===== config.mk =====
export PLATFORM = asap7
export DESIGN_NAME = dmem_arbiter
export DESIGN_NICKNAME = d
export VERILOG_FILES = /design/src/rtl/dmem_arbiter.sv
export SDC_FILE = /design/constraint.sdc
export NUM_CORES = 1
export LEC_CHECK = 0
export ABC_CLOCK_PERIOD_IN_PS = 365
export BUFFER_PORTS_ARGS = -buffer_cell BUFx3_ASAP7_75t_R
export CAP_MARGIN = 20
export CORE_MARGIN = 1.2
export CORE_UTILIZATION = 47
export CORNER = TC
export DETAILED_ROUTE_END_ITERATION = 10
export GPL_ROUTABILITY_DRIVEN = 0
export PLACE_DENSITY = 0.93
export SETUP_SLACK_MARGIN = 2.0
export SLEW_MARGIN = 20
export SYNTH_ARGS = -nofsm -noshare
export SYNTH_HDL_FRONTEND = slang
export SYNTH_SLANG_ARGS = --single-unit

===== constraint.sdc =====
# times in ps, capacitances in fF
create_clock -name clk -period 365 [get_ports clk]
set_clock_uncertainty 5 [all_clocks]
set_input_delay 18.25 -clock clk [delete_from_list [all_inputs] [get_ports clk]]
set_output_delay 18.25 -clock clk [all_outputs]
set_load 10 [all_outputs]

===== src/rtl/dmem_arbiter.sv =====
// Round-robin arbiter sharing one single-ported data memory between the CPU MEM stage
// (port 0) and the loader (port 1), with a port-1 burst lock and registered read responses.
module dmem_arbiter #(
  parameter int ADDR_W = 10,
  parameter int DATA_W = 32
) (
  input  logic              clk,
  input  logic              reset,
  input  logic              p0_req,
  input  logic              p0_we,
  input  logic [ADDR_W-1:0] p0_addr,
  input  logic [DATA_W-1:0] p0_wdata,
  output logic              p0_gnt,
  output logic              p0_rvalid,
  output logic [DATA_W-1:0] p0_rdata,
  input  logic              p1_req,
  input  logic              p1_we,
  input  logic [ADDR_W-1:0] p1_addr,
  input  logic [DATA_W-1:0] p1_wdata,
  output logic              p1_gnt,
  output logic              p1_rvalid,
  output logic [DATA_W-1:0] p1_rdata,
  input  logic              p1_lock,
  output logic              mem_load,
  output logic              mem_store,
  output logic [ADDR_W-1:0] mem_addr,
  output logic [DATA_W-1:0] mem_wdata,
  input  logic [DATA_W-1:0] mem_rdata
);

  typedef enum logic {
    ARB    = 1'b0,
    LOCKED = 1'b1
  } state_t;

  state_t      state_q;
  logic        last_q;
  logic [1:0]  gnt_d;
  logic [1:0]  we_w;

  assign we_w = {p1_we, p0_we};

  // Grant is combinational; reset suppresses every access.
  always_comb begin
    gnt_d = 2'b00;
    if (!reset) begin
      if (state_q == LOCKED) begin
        gnt_d[1] = p1_req;
      end else if (p0_req && p1_req) begin
        gnt_d = last_q ? 2'b01 : 2'b10;
      end else begin
        gnt_d = {p1_req, p0_req};
      end
    end
  end

  assign p0_gnt = gnt_d[0];
  assign p1_gnt = gnt_d[1];

  always_comb begin
    mem_load  = 1'b0;
    mem_store = 1'b0;
    mem_addr  = '0;
    mem_wdata = '0;
    if (gnt_d[0]) begin
      mem_load  = ~p0_we;
      mem_store = p0_we;
      mem_addr  = p0_addr;
      mem_wdata = p0_wdata;
    end else if (gnt_d[1]) begin
      mem_load  = ~p1_we;
      mem_store = p1_we;
      mem_addr  = p1_addr;
      mem_wdata = p1_wdata;
    end
  end

  always_ff @(posedge clk) begin
    if (reset) begin
      state_q <= ARB;
      last_q  <= 1'b1;
    end else begin
      case (state_q)
        ARB: begin
          if (gnt_d[1]) begin
            last_q <= 1'b1;
          end else if (gnt_d[0]) begin
            last_q <= 1'b0;
          end
          if (gnt_d[1] && p1_lock) begin
            state_q <= LOCKED;
          end
        end
        LOCKED: begin
          // Port 1 stays "last" so port 0 wins the first tie after unlock.
          last_q <= 1'b1;
          if (!p1_lock) begin
            state_q <= ARB;
          end
        end
        default: begin
          state_q <= ARB;
          last_q  <= 1'b1;
        end
      endcase
    end
  end

  genvar gi;
  generate
    for (gi = 0; gi < 2; gi++) begin : g_resp
      logic              rvalid_q;
      logic [DATA_W-1:0] rdata_q;

      always_ff @(posedge clk) begin
        if (reset) begin
          rvalid_q <= 1'b0;
          rdata_q  <= '0;
        end else begin
          rvalid_q <= gnt_d[gi] & ~we_w[gi];
          if (gnt_d[gi] && !we_w[gi]) begin
            rdata_q <= mem_rdata;
          end
        end
      end
    end
  endgenerate

  assign p0_rvalid = g_resp[0].rvalid_q;
  assign p0_rdata  = g_resp[0].rdata_q;
  assign p1_rvalid = g_resp[1].rvalid_q;
  assign p1_rdata  = g_resp[1].rdata_q;

endmodule


===== asap7_excerpts/config.mk =====
# From asap7/config.mk (excerpt)
# A value set with ?= is a default, which the design's own settings replace.
export DONT_USE_CELLS          = *x1p*_ASAP7* *xp*_ASAP7*
export DONT_USE_CELLS          += SDF* ICG*
export IO_PLACER_H             ?= M4
export IO_PLACER_V             ?= M5
export MIN_ROUTING_LAYER       ?= M2
export MIN_CLK_ROUTING_LAYER   ?= M4
export MAX_ROUTING_LAYER       ?= M7

===== asap7_excerpts/tech.lef =====
# From asap7/lef/asap7_tech_1x_201209.lef (excerpt)
LAYER M2
  TYPE ROUTING ;
  DIRECTION HORIZONTAL ;
  WIDTH 0.018 ;
  PITCH 0.045 0.036 ;
END M2
LAYER M3
  TYPE ROUTING ;
  DIRECTION VERTICAL ;
  PITCH 0.036 ;
  WIDTH 0.018 ;
END M3
LAYER M4
  TYPE ROUTING ;
  DIRECTION HORIZONTAL ;
  PITCH 0.048 ;
  WIDTH 0.024 ;
END M4
LAYER M5
  TYPE ROUTING ;
  DIRECTION VERTICAL ;
  PITCH 0.048 ;
  WIDTH 0.024 ;
END M5
LAYER M6
  TYPE ROUTING ;
  DIRECTION HORIZONTAL ;
  PITCH 0.064 ;
  WIDTH 0.032 ;
END M6
LAYER M7
  TYPE ROUTING ;
  DIRECTION VERTICAL ;
  PITCH 0.064 ;
  WIDTH 0.032 ;
  TYPE ROUTING ;
  DIRECTION VERTICAL ;
END M7
# From asap7/lef/asap7sc7p5t_28_R_1x_220121a.lef (excerpt)
SITE asap7sc7p5t
  CLASS CORE ;
  SIZE 0.054 BY 0.270 ;
END asap7sc7p5t

===== asap7_excerpts/setRC.tcl =====
# From asap7/setRC.tcl (excerpt)
# kohm/um and fF/um, for estimates until the routed wires are extracted.
set_layer_rc -layer M2 -resistance 4.62311E-02 -capacitance 1.84542E-01
set_layer_rc -layer M3 -resistance 3.63251E-02 -capacitance 1.53955E-01
set_layer_rc -layer M4 -resistance 2.03083E-02 -capacitance 1.89434E-01
set_layer_rc -layer M5 -resistance 1.93005E-02 -capacitance 1.71593E-01
set_layer_rc -layer M6 -resistance 1.18619E-02 -capacitance 1.76146E-01
set_layer_rc -layer M7 -resistance 1.25311E-02 -capacitance 1.47030E-01
set_wire_rc -signal -resistance 3.23151E-02 -capacitance 1.73323E-01
set_wire_rc -clock -resistance 5.13971E-02 -capacitance 1.44549E-01

===== asap7_excerpts/cells.lib =====
/* An excerpt, not the whole library; the values are those that the flow read. It holds, for a
   selection of cell families, the type with the most instances after synthesis of run 1. Some cells
   of the worst setup path after layout of run 1 are included. Some of that path's arcs have their
   delay table, with only the index points near the path's slews and loads. Where several tables fit
   an arc's edges, the slowest sets its delay; tables that set no delay on this path are left out.
   The other tables are samples, cut to their first index points. All files have the units and
   conditions of the first. Everything else is left out. */
/* asap7/lib/NLDM/asap7sc7p5t_AO_RVT_TT_nldm_211120.lib.gz */
library (asap7sc7p5t_AO_RVT_TT_nldm_211120) {
  delay_model : table_lookup;
  capacitive_load_unit (1,ff);
  leakage_power_unit : "1pW";
  time_unit : "1ps";
  voltage_unit : "1V";
  nom_temperature : 25;
  nom_voltage : 0.7;
  operating_conditions (PVT_0P7V_25C) {
    process : 1;
    temperature : 25;
    voltage : 0.7;
  }
  lu_table_template (delay_template_7x7_x1) {
    variable_1 : input_net_transition;
    variable_2 : total_output_net_capacitance;
  }
  power_lut_template (power_template_7x7_x1) {
    variable_1 : input_transition_time;
    variable_2 : total_output_net_capacitance;
  }
  cell (AO32x1_ASAP7_75t_R) {
    area : 0.11664;
    leakage_power () {
      value : 118.948;
    }
    pin (Y) {
      direction : output;
      function : "(A1 * A2 * A3) + (B1 * B2)";
      timing () {
        related_pin : "A3";
        timing_sense : positive_unate;
        timing_type : combinational;
        when : "(A1 * A2 * B1 * !B2)";
        cell_fall (delay_template_7x7_x1) {
          index_1 ("40, 80, 160, 320");
          index_2 ("0.72, 1.44");
          values ( \
            "39.0819, 42.5311", \
            "47.4396, 51.0664", \
            "59.7563, 63.6549", \
            "78.2717, 82.5525" \
          );
        }
      }
      internal_power () {
        related_pin : "B2";
        when : "(!A1 * !A2 * !A3 * B1)";
        rise_power (power_template_7x7_x1) {
          index_1 ("5, 10, 20");
          index_2 ("0.72, 1.44, 2.88");
          values ( \
            "0.102733, 0.106459, 0.110298", \
            "0.100209, 0.103892, 0.107828", \
            "0.0963359, 0.0990869, 0.101996" \
          );
        }
      }
    }
    pin (A1) {
      direction : input;
      capacitance : 0.502399;
    }
    pin (A2) {
      direction : input;
      capacitance : 0.416872;
    }
    pin (A3) {
      direction : input;
      capacitance : 0.465327;
    }
    pin (B1) {
      direction : input;
      capacitance : 0.443051;
    }
    pin (B2) {
      direction : input;
      capacitance : 0.401133;
    }
  }
}
/* asap7/lib/NLDM/asap7sc7p5t_INVBUF_RVT_TT_nldm_220122.lib.gz */
library (asap7sc7p5t_INVBUF_RVT_TT_nldm_211120) {
  lu_table_template (delay_template_7x7_x1) {
    variable_1 : input_net_transition;
    variable_2 : total_output_net_capacitance;
  }
  cell (BUFx3_ASAP7_75t_R) {
    area : 0.08748;
    pin (Y) {
      direction : output;
      function : "A";
      timing () {
        related_pin : "A";
        timing_sense : positive_unate;
        timing_type : combinational;
        cell_fall (delay_template_7x7_x1) {
          index_1 ("10, 20");
          index_2 ("5.76, 11.52, 23.04");
          values ( \
            "24.3236, 30.9962, 43.6936", \
            "27.9728, 34.4761, 47.1618" \
          );
        }
      }
    }
    pin (A) {
      direction : input;
      capacitance : 0.62959;
    }
  }
  cell (INVx1_ASAP7_75t_R) {
    area : 0.04374;
    leakage_power () {
      value : 51.1588;
    }
    pin (Y) {
      direction : output;
      function : "!A";
      timing () {
        related_pin : "A";
        timing_sense : negative_unate;
        timing_type : combinational;
        cell_fall (delay_template_7x7_x1) {
          index_1 ("20, 40");
          index_2 ("0.72, 1.44, 2.88, 5.76");
          values ( \
            "10.1061, 13.3743, 18.4017, 27.697", \
            "13.269, 17.8226, 24.5832, 35.049" \
          );
        }
      }
    }
    pin (A) {
      direction : input;
      capacitance : 0.619928;
    }
  }
}
/* asap7/lib/NLDM/asap7sc7p5t_OA_RVT_TT_nldm_211120.lib.gz */
library (asap7sc7p5t_OA_RVT_TT_nldm_211120) {
  lu_table_template (delay_template_7x7_x1) {
    variable_1 : input_net_transition;
    variable_2 : total_output_net_capacitance;
  }
  cell (OA211x2_ASAP7_75t_R) {
    area : 0.11664;
    pin (Y) {
      direction : output;
      function : "(A1 * B * C) + (A2 * B * C)";
      timing () {
        related_pin : "A1";
        timing_sense : positive_unate;
        timing_type : combinational;
        cell_fall (delay_template_7x7_x1) {
          index_1 ("20, 40");
          index_2 ("11.52, 23.04, 46.08");
          values ( \
            "56.3209, 75.8527, 113.639", \
            "61.1515, 80.6132, 118.37" \
          );
        }
      }
    }
    pin (A1) {
      direction : input;
      capacitance : 0.488092;
    }
    pin (A2) {
      direction : input;
      capacitance : 0.516908;
    }
    pin (B) {
      direction : input;
      capacitance : 0.393812;
    }
    pin (C) {
      direction : input;
      capacitance : 0.404454;
    }
  }
}
/* asap7/lib/NLDM/asap7sc7p5t_SEQ_RVT_TT_nldm_220123.lib */
library (asap7sc7p5t_SEQ_RVT_TT_nldm_220123) {
  lu_table_template (delay_template_7x7) {
    variable_1 : input_net_transition;
    variable_2 : total_output_net_capacitance;
  }
  power_lut_template (passive_power_template_7x1) {
    variable_1 : input_transition_time;
  }
  cell (DFFHQNx1_ASAP7_75t_R) {
    area : 0.2916;
    leakage_power () {
      value : 229.737;
    }
    pin (QN) {
      direction : output;
      function : "IQN";
      timing () {
        related_pin : "CLK";
        timing_sense : non_unate;
        timing_type : rising_edge;
        cell_rise (delay_template_7x7) {
          index_1 ("20, 40");
          index_2 ("0.72, 1.44, 2.88");
          values ( \
            "51.8696, 56.7494, 64.6866", \
            "57.2704, 62.1524, 70.0953" \
          );
        }
      }
    }
    pin (CLK) {
      direction : input;
      capacitance : 0.474736;
      internal_power () {
        when : "(!D * !QN)";
        fall_power (passive_power_template_7x1) {
          index_1 ("5, 10");
          values ( \
            "0.573837, 0.570405" \
          );
        }
      }
    }
    pin (D) {
      direction : input;
      capacitance : 0.558822;
    }
    ff (IQN,IQNN) {
      clocked_on : "CLK";
      next_state : "!D";
    }
  }
}

Yosys cells after proc, flatten, opt, wreduce, memory -nomap -nowiden
Index checks and enable logic that the tools add are counted.
{"block": "word_totals", "register_bits": 68, "input_bits": 123, "out_inout_bits": 112, "wordCells": 37}
{"block": "classes", "eq_ne": 1, "muxes": 19, "n_bitwise": 5, "reduce_logical": 6}
{"operator": "$mux 32", "count": 2}
{"operator": "$mux 10", "count": 2}
{"operator": "$mux 1", "count": 10}
{"operator": "$mux 2", "count": 3}
{"operator": "$logic_and 1x1->1", "count": 4}
{"operator": "$pmux 1 s2", "count": 2}
{"operator": "$ne 3x3->1 const B", "count": 1}
{"operator": "$not 1->1", "count": 3}
{"operator": "$and 1x1->1", "count": 2}
{"operator": "$logic_not 1->1", "count": 2}

Depth between registers and ports, before layout
Gate-level depths: netlist of run 1.
{"block": "depth", "word_depth": 7, "mapped_depth": 7, "mapped_depth_nobuf": 4}

Worst setup path before layout of run 1
Ideal clock, no wire load.
{"block": "synth_path", "kind": "register -> output", "start": "register last_q", "end": "output port mem_wdata[23]", "arrival_time_ps": 235.8, "required_time_ps": 341.8, "path_slack_ps": 106.0, "stages_incl_launch_ff": 5, "path_buffers": 1, "cell_sequence": "DFFHQNx1 INVx1 AOI211x1 BUFx4f AO32x1"}
{"block": "synth_via", "elab_chain_len": 6, "word_cells_on_any_way": 7, "cone_classes": "mux: 7"}
{"item": "from (decl)", "line": "37", "text": "logic last_q;"}
{"item": "from (signal assigned)", "line": "81", "text": "last_q <= 1'b1;"}
{"item": "from (signal assigned)", "line": "86", "text": "last_q <= 1'b1;"}
{"item": "from (signal assigned)", "line": "88", "text": "last_q <= 1'b0;"}
{"item": "$mux 2", "line": "50", "text": "gnt_d = last_q ? 2'b01 : 2'b10;"}
{"item": "$mux 2", "line": "49", "text": "end else if (p0_req && p1_req) begin"}
{"item": "$mux 1", "line": "47", "text": "if (state_q == LOCKED) begin"}
{"item": "$mux 2", "line": "46", "text": "if (!reset) begin"}
{"item": "named net p1_gnt", "line": "20", "text": "output logic p1_gnt,"}
{"item": "$mux 32", "line": "70", "text": "end else if (gnt_d[1]) begin"}
{"item": "$mux 32", "line": "65", "text": "if (gnt_d[0]) begin"}
{"item": "to (decl)", "line": "27", "text": "output logic [DATA_W-1:0] mem_wdata,"}
The timed path passes the listed nets, and every way through them passes these cells.

Worst setup path after layout of run 1
{"block": "layout_path", "start": "register last_q", "end": "output port mem_wdata[22]"}
{"block": "layout_via", "elab_chain_len": 6, "word_cells_on_any_way": 7, "cone_classes": "mux: 7"}
{"item": "$mux 2 (*)", "line": "50"}
{"item": "$mux 2 (*)", "line": "49"}
{"item": "$mux 1", "line": "47"}
{"item": "$mux 2 (*)", "line": "46"}
{"item": "$mux 32", "line": "70"}
{"item": "$mux 32 (*)", "line": "65"}
Every way passes the cells marked *; elsewhere a longest branch is shown, timed or not.

Cells and area after synthesis of run 1, for the excerpt's cell types
{"cell_type": "INVx1", "count": 72, "total_area_um2": 3.149}
{"cell_type": "DFFHQNx1", "count": 68, "total_area_um2": 19.829}
{"cell_type": "AO32x1", "count": 43, "total_area_um2": 5.016}
{"cell_type": "OA211x2", "count": 34, "total_area_um2": 3.966}
{"cell_type": "BUFx3", "count": 6, "total_area_um2": 0.525}
{"cell_type": "other types (16)", "count": 135, "total_area_um2": 12.480}
{"cell_type": "total", "count": 358, "total_area_um2": 44.965}

Cell delays on the worst setup path of the routed design of run 1
With extracted wires. A load is pins plus wire; the timer also models wire resistance, so a delay can differ from the table's value at that load.
{"block": "layout_path_start", "kind": "register -> output", "launch_clk_at_ps": 62.4}
{"cell_type": "DFFHQNx1", "arc": "CLK to QN", "edges": "rise to rise", "input_wire_delay_ps": 0.0, "input_transition_ps": 34.3, "fanout": 3, "output_load_fF": 2.53, "arc_delay_ps": 66.5}
{"cell_type": "INVx1", "arc": "A to Y", "edges": "rise to fall", "input_wire_delay_ps": 0.1, "input_transition_ps": 34.5, "fanout": 3, "output_load_fF": 2.41, "arc_delay_ps": 20.7}
{"cell_type": "OA211x2", "arc": "A1 to Y", "edges": "fall to fall", "input_wire_delay_ps": 0.2, "input_transition_ps": 24.5, "fanout": 45, "output_load_fF": 27.58, "arc_delay_ps": 79.2}
{"cell_type": "AO32x1", "arc": "A3 to Y", "edges": "fall to fall", "input_wire_delay_ps": 11.0, "input_transition_ps": 116.4, "fanout": 1, "output_load_fF": 0.98, "arc_delay_ps": 54.4}
{"cell_type": "BUFx3", "arc": "A to Y", "edges": "fall to fall", "input_wire_delay_ps": 0.1, "input_transition_ps": 15.4, "fanout": 1, "output_load_fF": 10.51, "arc_delay_ps": 30.8}
{"block": "layout_capture", "arrival_time_ps": 327.1, "required_time_ps": 341.8, "path_slack_ps": 14.6}

==> out/metrics.json, run 1 <==
{
  "cts_tree": "built",
  "die-area_um2": 148,
  "cts-root-to-sink-buffers": 2,
  "vias": 4905,
  "power.density_mw_per_mm2": 7990,
  "count_of_antenna_violating_nets_left_after_detailed_routing": 0,
  "routed_wl_um": 1600,
  "core_um2": 91.9,
  "clock_power_share_pct": 22.1,
  "synthesis.area_um2": 45.0,
  "route.detailed.drc": 0,
  "cts-htree-levels": 3,
  "layout_setup_ws_ps": 14.6,
  "worst-endpoint-arrival_ps": 327,
  "p_int_w": 0.000367,
  "tritoncts_num_sinks": 68,
  "grt_start_max_net_pins": 66,
  "cts_setup_buffers": 0,
  "yosys.area.top_type_share_pct": 44.1,
  "switching_share_pct": 37.3,
  "detailedRoute.firstIterationViolations": 125,
  "syn2layout_area_growth_pct": 63.0,
  "die_w_um": 12.2,
  "post_synth.cell_area_avg_um2": 0.126,
  "vdd_drop_max_uv": 3230,
  "floorplan.die.height_um": 12.2,
  "max_cap_viol_count": 0,
  "synth_commonest_cells": "INVx1_ASAP7_75t_R (72), DFFHQNx1_ASAP7_75t_R (68), AO32x1_ASAP7_75t_R (43), OA211x2_ASAP7_75t_R (34), NAND2x1_ASAP7_75t_R (33)",
  "worst-setup-path-type": "reg2out",
  "number_of_global_route_vias_before_repair": 4943,
  "worstSetupStartpointType": "register",
  "power.total_w": 0.000586,
  "ys_ff_latch": 68,
  "yosys-top-cells-area": "DFFHQNx1_ASAP7_75t_R (44%), AO32x1_ASAP7_75t_R (11%), OA211x2_ASAP7_75t_R (8.8%)",
  "synth_sequential_area_ratio_pct": 44.1,
  "power.net_switching_w": 0.000218,
  "finalCriticalPeriod_ps": 350,
  "hpwl_after_detailed_placement_um": 1140,
  "worst_setup_hold_path_clk_slew_ps": 36,
  "post-synth-top-count-cell": "INVx1_ASAP7_75t_R",
  "clk_root_buffer_cell": "BUFx2_ASAP7_75t_R",
  "synthesis.nets": 481,
  "initial_utilization_pct": 49.0,
  "dp_worst_setup_slack_ps": 81.2,
  "fp-row-count": 35,
  "fillerInstances": 348,
  "share_of_final_layout_standard_cells_stronger_than_drive_strength_1_pct": 58.7,
  "synth-async-reset-ratio_pct": 0,
  "timing.hold.worst.class": "in2reg",
  "cts_inserted_buffers": 9,
  "crit_path_end_kind": "primary output",
  "leakage_nw": 76.5,
  "leading_register_cell_type_out_of_synthesis": "DFFHQNx1_ASAP7_75t_R",
  "synth_cell_types": 21,
  "yosys_warnings": 1,
  "grt.total_usage_pct": 12.7,
  "drt_pass1_iterations": 4,
  "insertedDiodeCount": 0,
  "rsz0062_at_grt": "no",
  "hold_violations": 0,
  "global_route.overflow_total": 0,
  "final_max_slew_viol_count": 0,
  "ratio_of_routed_vias_to_standard_cells": 6.56,
  "maxSlewHeadroom_pct": 53.8,
  "min_period_over_period_pct": 96.0,
  "accumulated_negative_setup_slack_ps": 0,
  "final_nets": 796,
  "setup_viol": 0,
  "max_frequency_mhz": 2850,
  "post_synth_inst_count": 358,
  "port_buffers": 234,
  "global_route_wire_length_before_repair_um": 2440,
  "clk_latency_ps": 64,
  "cp_max_fo": 45,
  "power.share.sequential_pct": 40.9,
  "status": "completed",
  "netlist.top_cell.by_area": "DFFHQNx1_ASAP7_75t_R",
  "routed_wire_length_per_instance_um": 2.14,
  "combPwrFrac_pct": 37.0,
  "worstMarginPinSlew_ps": 148,
  "ioPinCount": 235,
  "cp_data_required_time_ps": 342
}
stage by stage:
stage | std cells | hold slack, ps | util, % | instance area (um2)
floorplan | 358 | 21.4 | - | 45.0
global placement | 634 | 30.0 | 70.6 | 64.8
detailed placement | 634 | 30.4 | 70.6 | 64.8
CTS | 736 | 0.129 | 78.9 | 72.4
global route | 748 | -0.155 | 79.8 | 73.3
finish | 748 | 2.46 | 79.8 | 73.3
final cells by class:
cell class	count	area, um2	share of cell area, %
clock inverters	5	0.423	0.577
clock buffers	11	0.933	1.27
inverters	73	3.25	4.44
multi-input cells	182	18.5	25.3
well taps	70	2.04	2.78
flip-flops and latches	68	19.8	27.0
repair buffers	339	28.3	38.6
metal layers:
metal  wire length, um  track usage [%]  vias to the layer above
M1                   -                -                     1868
M2                 462             22.3                     2425
M3                 750             25.1                      508
M4                 277             9.61                      104
M5                 106             5.68                        0
M6                   0                0                        0
M7                   0                0                        -
cells by family (layout without fill, tap and decap cells):
logic type / Yosys count / in the layout / synth area share [%]
DFF: 68 / 68 / 44.1
AOI/OAI and AO/OA: 112 / 112 / 27.4
and+or+nand+nor: 70 / 70 / 13.8
buffers and inverters: 108 / 428 / 14.7
registers in the layout (all words and copies together) (netlist names):
name / count
last_q: 1
p1_rvalid: 1
p0_rdata: 32
p0_rvalid: 1
state_q: 1
p1_rdata: 32
what timing repair did:
action	CTS	global route
endpoints found under the hold margin	66	12
hold buffers	86	12
gates resized for setup	0	0
setup endpoints to repair	0	0
path summary, 6_finish.rpt:
| kind | start | endpoint | slack (ps) | cells past startpoint |
|---|---|---|---|---|
| setup / recovery | last_q$_SDFFE_PP1P_ | mem_wdata[22] | 15 | 4 |
| hold / removal | mem_rdata[23] | p0_rdata[23]$_SDFFE_PP0P_ | 2 | 4 |
| setup reg to reg | last_q$_SDFFE_PP1P_ | p0_rdata[6]$_SDFFE_PP0P_ | 55 | 6 |
| hold reg to reg | last_q$_SDFFE_PP1P_ | last_q$_SDFFE_PP1P_ | 67 | 2 |
cells in the final DEF (no fill, tap or decap):
cell type             netlist  final
BUFx3_ASAP7_75t_R           6    240
OA211x2_ASAP7_75t_R        34     34
OAI21x1_ASAP7_75t_R         1      1
INVx1_ASAP7_75t_R          72     71
AND3x1_ASAP7_75t_R         32     32
BUFx6f_ASAP7_75t_R          6      1
AO32x1_ASAP7_75t_R         43     43
DFFHQNx1_ASAP7_75t_R       68     68
INVx3_ASAP7_75t_R           0      3
BUFx2_ASAP7_75t_R          20    108
INVx2_ASAP7_75t_R           0      1
INVx4_ASAP7_75t_R           1      1
OR5x1_ASAP7_75t_R           1      1
AO21x1_ASAP7_75t_R         30     30
OR2x2_ASAP7_75t_R           1      1
NAND2x1_ASAP7_75t_R        33     33
AND2x2_ASAP7_75t_R          2      2
INVx5_ASAP7_75t_R           0      2
AOI211x1_ASAP7_75t_R        1      1
AO211x2_ASAP7_75t_R         1      1
BUFx10_ASAP7_75t_R          0      1
AND2x4_ASAP7_75t_R          1      1
AO21x2_ASAP7_75t_R          2      2
power by group through the flow:
stage / combinational, W / sequential, W / clock, W
after floorplan: 0.000133 / 0.000249 / 0
after global placement: 0.000195 / 0.000249 / 0
final: 0.000217 / 0.000240 / 0.000129
after detailed placement: 0.000197 / 0.000250 / 0
after global routing: 0.000223 / 0.000240 / 0.000136
after CTS: 0.000213 / 0.000240 / 0.000128
critical path: stages (launching register included):
cell and delay, ps:
DFFHQNx1_ASAP7_75t_R 67, INVx1_ASAP7_75t_R 21, OA211x2_ASAP7_75t_R 79, AO32x1_ASAP7_75t_R 54, BUFx3_ASAP7_75t_R 31
Note: power is estimated with default switching activity, not from simulation.
==> run 2: changes to the inputs <==
--- a/config.mk
+++ b/config.mk
@@ -5,15 +5,16 @@
 export SDC_FILE = /design/constraint.sdc
 export NUM_CORES = 1
 export LEC_CHECK = 0
+export ABC_AREA = 1
 export ABC_CLOCK_PERIOD_IN_PS = 365
 export BUFFER_PORTS_ARGS = -buffer_cell BUFx3_ASAP7_75t_R
 export CAP_MARGIN = 20
 export CORE_MARGIN = 1.2
-export CORE_UTILIZATION = 47
+export CORE_UTILIZATION = 30
 export CORNER = TC
 export DETAILED_ROUTE_END_ITERATION = 10
 export GPL_ROUTABILITY_DRIVEN = 0
-export PLACE_DENSITY = 0.93
+export PLACE_DENSITY_LB_ADDON = 0.1
 export SETUP_SLACK_MARGIN = 2.0
 export SLEW_MARGIN = 20
 export SYNTH_ARGS = -nofsm -noshare
==> run 2 against run 1 <==
  * Global-route usage is 4.9 points lower
  * Clock-buffer cell count grew 1
  * Wire length grew 17%
  * Setup slack improved by 4.2 ps
  * First-iteration DRC count is 34% lower
  * Critical path type unchanged
==> out/metrics.json, run 2 <==
{
  "status": "completed",
  "clk_latency_ps": 65,
  "leakage_nw": 89.8,
  "cts_inserted_buffers": 9,
  "hpwl_after_detailed_placement_um": 1460,
  "die_w_um": 17.2,
  "port_buffers": 234,
  "max_cap_viol_count": 0,
  "timing.critical_path.cells": "NAND2x2 > AOI211x1 > BUFx3 > AO21x1 > BUFx3",
  "worst-endpoint-arrival_ps": 323,
  "fillerInstances": 1163,
  "power.density_mw_per_mm2": 7510,
  "tritoncts_num_sinks": 68,
  "synth_commonest_cells": "INVx1_ASAP7_75t_R (115), NOR2x1_ASAP7_75t_R (76), DFFHQNx1_ASAP7_75t_R (68), OAI21x1_ASAP7_75t_R (66), NAND3x1_ASAP7_75t_R (64)",
  "power.total_w": 0.000709,
  "ys_ff_latch": 68,
  "synth_cell_types": 19,
  "number_of_global_route_vias_before_repair": 5785,
  "cp_data_required_time_ps": 342,
  "worstSetupStartpointType": "register",
  "global_route_wire_length_before_repair_um": 2940,
  "ratio_of_routed_vias_to_standard_cells": 5.78,
  "yosys.area.top_type_share_pct": 30.3,
  "synthesis.area_um2": 65.4,
  "routed_wl_um": 1870,
  "final_max_slew_viol_count": 0,
  "mostFrequentLayoutCell": "BUFx3_ASAP7_75t_R",
  "routed_wire_length_per_instance_um": 1.96,
  "max_frequency_mhz": 2890,
  "cts-htree-levels": 3,
  "critical_path.max_stage_delay_ps": 65,
  "worstMarginPinSlew_ps": 187,
  "leading_register_cell_type_out_of_synthesis": "DFFHQNx1_ASAP7_75t_R",
  "worst_setup_hold_path_clk_slew_ps": 27,
  "clk_root_buffer_cell": "BUFx4_ASAP7_75t_R",
  "final_util_pct": 44.1,
  "syn2layout_area_growth_pct": 44.2,
  "synthesis.nets": 676,
  "rsz0062_at_grt": "no",
  "insertedDiodeCount": 0,
  "synth-async-reset-ratio_pct": 0,
  "core_um2": 214,
  "global_route.overflow_total": 0,
  "drt_pass1_iterations": 3,
  "min_period_over_period_pct": 94.8,
  "post-synth-top-count-cell": "INVx1_ASAP7_75t_R",
  "hold_violations": 0,
  "post_synth.cell_area_avg_um2": 0.118,
  "worst-setup-path-type": "reg2out",
  "cp_max_fo": 43,
  "global_route.usage.m4_pct": 4.13,
  "initial_utilization_pct": 30.6,
  "yosys_warnings": 1,
  "setup_viol": 0,
  "cts-root-to-sink-buffers": 2,
  "maxSlewHeadroom_pct": 41.7,
  "crit_path_end_kind": "primary output",
  "share_of_final_layout_standard_cells_stronger_than_drive_strength_1_pct": 40.3,
  "crit_path_top_delay_cell": "DFFHQNx1_ASAP7_75t_R",
  "post_synth_inst_count": 553,
  "buffer_and_inverter_count_on_the_worst_path": 2,
  "ioPinCount": 235,
  "globalRoutem3Util_pct": 14.8,
  "die-area_um2": 295,
  "route.detailed.drc": 0,
  "critical-path-top-cell-by-count": "BUFx3_ASAP7_75t_R",
  "vias": 5506,
  "reg2reg_slack_ps": 67,
  "count_of_antenna_violating_nets_left_after_detailed_routing": 0,
  "floorplan.die.height_um": 17.2,
  "yosys-top-cells-area": "DFFHQNx1_ASAP7_75t_R (30%), NAND3x1_ASAP7_75t_R (16%), OAI21x1_ASAP7_75t_R (12%)",
  "accumulated_negative_setup_slack_ps": 0,
  "commonest_cells_after_routing_fill_and_taps_aside": "BUFx3_ASAP7_75t_R (247), INVx1_ASAP7_75t_R (114), NOR2x1_ASAP7_75t_R (76)",
  "cp_top_family": "buffers and inverters",
  "final_nets": 962,
  "finalCriticalPeriod_ps": 346,
  "synth_sequential_area_ratio_pct": 30.3,
  "top_usage_layer": "M3",
  "vdd_drop_max_uv": 2190,
  "timing.hold.worst.class": "in2reg",
  "netlist.top_cell.by_area": "DFFHQNx1_ASAP7_75t_R",
  "grt.total_usage_pct": 7.76,
  "fp-row-count": 54,
  "grt_start_max_net_pins": 55,
  "cts_tree": "built",
  "detailedRoute.firstIterationViolations": 82,
  "use_m2_pct": 14.8
}
[run 2: cell families after synthesis]
| logic type | synth area share, % |
|---|---|
| AOI/OAI and AO/OA | 23.9 |
| and+or+nand+nor | 31.3 |
| DFF | 30.3 |
| buffers and inverters | 14.5 |
[run 2: cell type report]
class | instances | area, um2 | share of cell area [%]
clock inverter | 4 | 0.685 | 0.726
sequential | 68 | 19.8 | 21.0
clock buffer | 12 | 2.23 | 2.36
multi-input combinational | 324 | 36.1 | 38.3
timing repair buffer | 320 | 27.3 | 28.9
tap | 108 | 3.15 | 3.34
inverter | 116 | 5.10 | 5.41
[run 2: path summary, 6_finish.rpt]
path / start / end / depth (start not counted)
max: state_q$_SDFF_PP0_ / mem_wdata[1] / 5
min reg2reg: p1_rdata[0]$_SDFFE_PP0P_ / p1_rdata[0]$_SDFFE_PP0P_ / 3
max reg2reg: last_q$_SDFFE_PP1P_ / p0_rdata[4]$_SDFFE_PP0P_ / 5
min: p1_req / p0_rvalid$_SDFF_PP0_ / 4
[run 2: layer usage]
metal  routed length [um]  up-vias
M2                    669     2738
M7                      0        -
M4                    187      175
M1                      -     2284
M6                      0        0
M5                    166        2
M3                    842      307
[run 2: tightest hold or removal path: cells and delay by family]
family / cells / cell delay [ps]
compound gates: 1 / 26
buf+inv: 2 / 24
simple gates: 1 / 17
[run 2: what timing repair did]
item / CTS / global route
setup buffers: 0 / 1
hold endpoints to repair: 67 / 0
hold buffers: 69 / 0
setup endpoints to repair: 0 / 23
gates resized for setup: 0 / 2
[run 2: where the power goes]
part | total (W) | switching [W] | internal [W]
clock network | 0.000233 | 0.0000989 | 0.000134
logic | 0.000238 | 0.000154 | 0.0000841
registers | 0.000238 | 0.00000558 | 0.000232
total | 0.000709 | 0.000258 | 0.000450
[run 2: metrics by stage]
| step | hold slack [ps] | instance area, um2 | cells | setup slack (ps) |
|---|---|---|---|---|
| 6_report | 0.441 | 94.4 | 952 | 18.8 |
| 5_1_grt | 0.410 | 94.4 | 952 | 3.67 |
| 4_1_cts | 0.531 | 94.2 | 951 | 13.4 |
| 3_5_place_dp | 33.3 | 86.3 | 866 | 73.9 |
| 3_3_place_gp | 33.0 | 86.3 | 866 | 76.1 |
| 2_1_floorplan | 16.5 | 65.4 | 553 | 106 |
==> run 3: changes to the inputs <==
--- a/config.mk
+++ b/config.mk
@@ -14,7 +14,6 @@
 export CORNER = TC
 export DETAILED_ROUTE_END_ITERATION = 10
 export GPL_ROUTABILITY_DRIVEN = 0
-export PLACE_DENSITY_LB_ADDON = 0.1
 export SETUP_SLACK_MARGIN = 2.0
 export SLEW_MARGIN = 20
 export SYNTH_ARGS = -nofsm -noshare
==> run 3 against run 2 <==
  * Clock-buffer cell count up 3
  * Setup slack better by 3.8 ps
  * Via count up 0.45%
  * Wire length is 4.0% lower
  * Sequential cell count unchanged
  * Register-to-register slack improved by 31 ps
  * Final cell count fell by 0.11%
  * Utilization shrank 0.46 points
  * Critical path type unchanged
==> out/metrics.json, run 3 (synthesis gave the netlist of run 2 again) <==
{
  "rr_startpoint": "state_q$_SDFF_PP0_",
  "fp-row-count": 54,
  "initial_utilization_pct": 30.6,
  "cts_inserted_buffers": 9,
  "reg2reg_slack_ps": 98,
  "crit_path_top_delay_cell": "DFFHQNx1_ASAP7_75t_R",
  "die_w_um": 17.2,
  "globalRoutem3Util_pct": 13.8,
  "insertedDiodeCount": 0,
  "commonest_cells_after_routing_fill_and_taps_aside": "BUFx3_ASAP7_75t_R (244), INVx1_ASAP7_75t_R (114), NOR2x1_ASAP7_75t_R (76)",
  "worstSetupStartpointType": "register",
  "number_of_global_route_vias_before_repair": 5413,
  "cp_top_family": "buffers and inverters",
  "crit_cells": 6,
  "timing.critical_path.cells": "NAND2x2 > OAI21x1 > BUFx6f > NOR2x1 > AO21x1 > BUFx3",
  "register_area_um2": 19.8,
  "hold_violations": 0,
  "power.density_mw_per_mm2": 7120,
  "routed_wire_length_per_instance_um": 1.88,
  "global_route_wire_length_before_repair_um": 2760,
  "cts-htree-levels": 3,
  "max_cap_viol_count": 0,
  "status": "completed",
  "timing.hold.worst.class": "in2reg",
  "global_route.usage.m4_pct": 3.28,
  "final_cells": 951,
  "worstMarginPinSlew_ps": 165,
  "holdPathStages": 5,
  "accumulated_negative_setup_slack_ps": 0,
  "maxSlewHeadroom_pct": 48.3,
  "use_m2_pct": 14.6,
  "finalCriticalPeriod_ps": 342,
  "crit_path_end_kind": "primary output",
  "clk_root_buffer_cell": "BUFx4_ASAP7_75t_R",
  "top_usage_layer": "M2",
  "ioPinCount": 235,
  "grt_start_max_net_pins": 60,
  "worst_setup_hold_path_clk_slew_ps": 22,
  "dp_worst_setup_slack_ps": 64.8,
  "detailedRoute.firstIterationViolations": 60,
  "worst-endpoint-arrival_ps": 319,
  "grt.total_usage_pct": 7.29,
  "reg2reg_depth": 6,
  "setup_viol": 0,
  "vias": 5531,
  "worst-setup-path-type": "reg2out",
  "drt_pass1_iterations": 4,
  "final_nets": 961,
  "route.detailed.drc": 0,
  "cp_max_fo": 59,
  "syn2layout_area_growth_pct": 42.7,
  "cp_data_required_time_ps": 342,
  "mostFrequentLayoutCell": "BUFx3_ASAP7_75t_R",
  "core_um2": 214,
  "count_of_antenna_violating_nets_left_after_detailed_routing": 0,
  "finalHoldWorstSlack_ps": 2.22,
  "rsz0062_at_grt": "no",
  "hpwl_after_detailed_placement_um": 1330,
  "floorplan.die.height_um": 17.2,
  "worstHoldStart": "p1_req",
  "cts-root-to-sink-buffers": 2,
  "postPlaceCellArea_um2": 86.0,
  "fillerInstances": 1143,
  "tritoncts_num_sinks": 68,
  "leakage_nw": 88.2,
  "layout_setup_ws_ps": 22.7,
  "vdd_drop_max_uv": 1970,
  "final_area_um2": 93.4,
  "die-area_um2": 295,
  "multi_input_comb_area_um2": 36.2,
  "final_max_slew_viol_count": 0,
  "port_buffers": 234,
  "max_frequency_mhz": 2920,
  "worstHoldEndpoint": "p1_rvalid$_SDFF_PP0_",
  "buffer_and_inverter_count_on_the_worst_path": 2,
  "critical_path.max_stage_delay_ps": 66,
  "r2r_end": "p0_rdata[6]$_SDFFE_PP0P_",
  "clk_latency_ps": 63,
  "min_period_over_period_pct": 93.8,
  "share_of_final_layout_standard_cells_stronger_than_drive_strength_1_pct": 40.1,
  "cts_tree": "built",
  "routed_wl_um": 1790,
  "ratio_of_routed_vias_to_standard_cells": 5.82,
  "dp_cells": 863,
  "global_route.overflow_total": 0,
  "cts_setup_buffers": 0
}
[run 3: through the flow]
stage	utilization, %	total power (W)
after floorplan	-	0.000405
after global placement	40.1	0.000473
after detailed placement	40.1	0.000473
after CTS	43.5	0.000670
after global routing	43.6	0.000685
final	43.6	0.000665
[run 3: report_power, final]
| group | leakage (nW) | internal (W) | total, W | switching (W) |
|---|---|---|---|---|
| combinational | 70.4 | 0.0000833 | 0.000238 | 0.000154 |
| clock | 2.82 | 0.000108 | 0.000189 | 0.0000814 |
| sequential | 15.1 | 0.000233 | 0.000238 | 0.00000557 |
[run 3: area by class of cell]
| class | count | area share, % |
|---|---|---|
| Clock inverter | 1 | 0.0781 |
| Multi-Input combinational cell | 325 | 38.8 |
| Tap cell | 108 | 3.37 |
| Clock buffer | 15 | 2.22 |
| Timing Repair Buffer | 318 | 28.9 |
| Inverter | 116 | 5.46 |
| Sequential cell | 68 | 21.2 |
[run 3: how the worst max path moves through the flow]
stage | start | endpoint | slack (ps)
2_1_floorplan | state_q$_SDFF_PP0_ | mem_wdata[22] | 106
3_3_place_gp | last_q$_SDFFE_PP1P_ | p0_rdata[15]$_SDFFE_PP0P_ | 68
3_5_place_dp | last_q$_SDFFE_PP1P_ | p0_rdata[31]$_SDFFE_PP0P_ | 65
4_1_cts | last_q$_SDFFE_PP1P_ | mem_store | 7
5_1_grt | state_q$_SDFF_PP0_ | mem_addr[8] | 5
6_report | state_q$_SDFF_PP0_ | mem_wdata[18] | 23
[run 3: worst min-delay path: cells and delay by family]
family / cells / cell delay, ps
buffers and inverters: 2 / 26
and+or+nand+nor: 2 / 28
AOI/OAI and AO/OA: 1 / 12
[run 3: metal layers]
metal  vias to the layer above  wire [um]
M7                           -          0
M5                           0        161
M2                        2750        678
M4                         175        153
M6                           0          0
M3                         322        796
M1                        2284          -
[run 3: timing repair]
action | CTS | global route
setup endpoints to repair | 0 | 1
hold endpoints to repair | 66 | 1
hold buffers | 70 | 1
resized for setup | 0 | 0
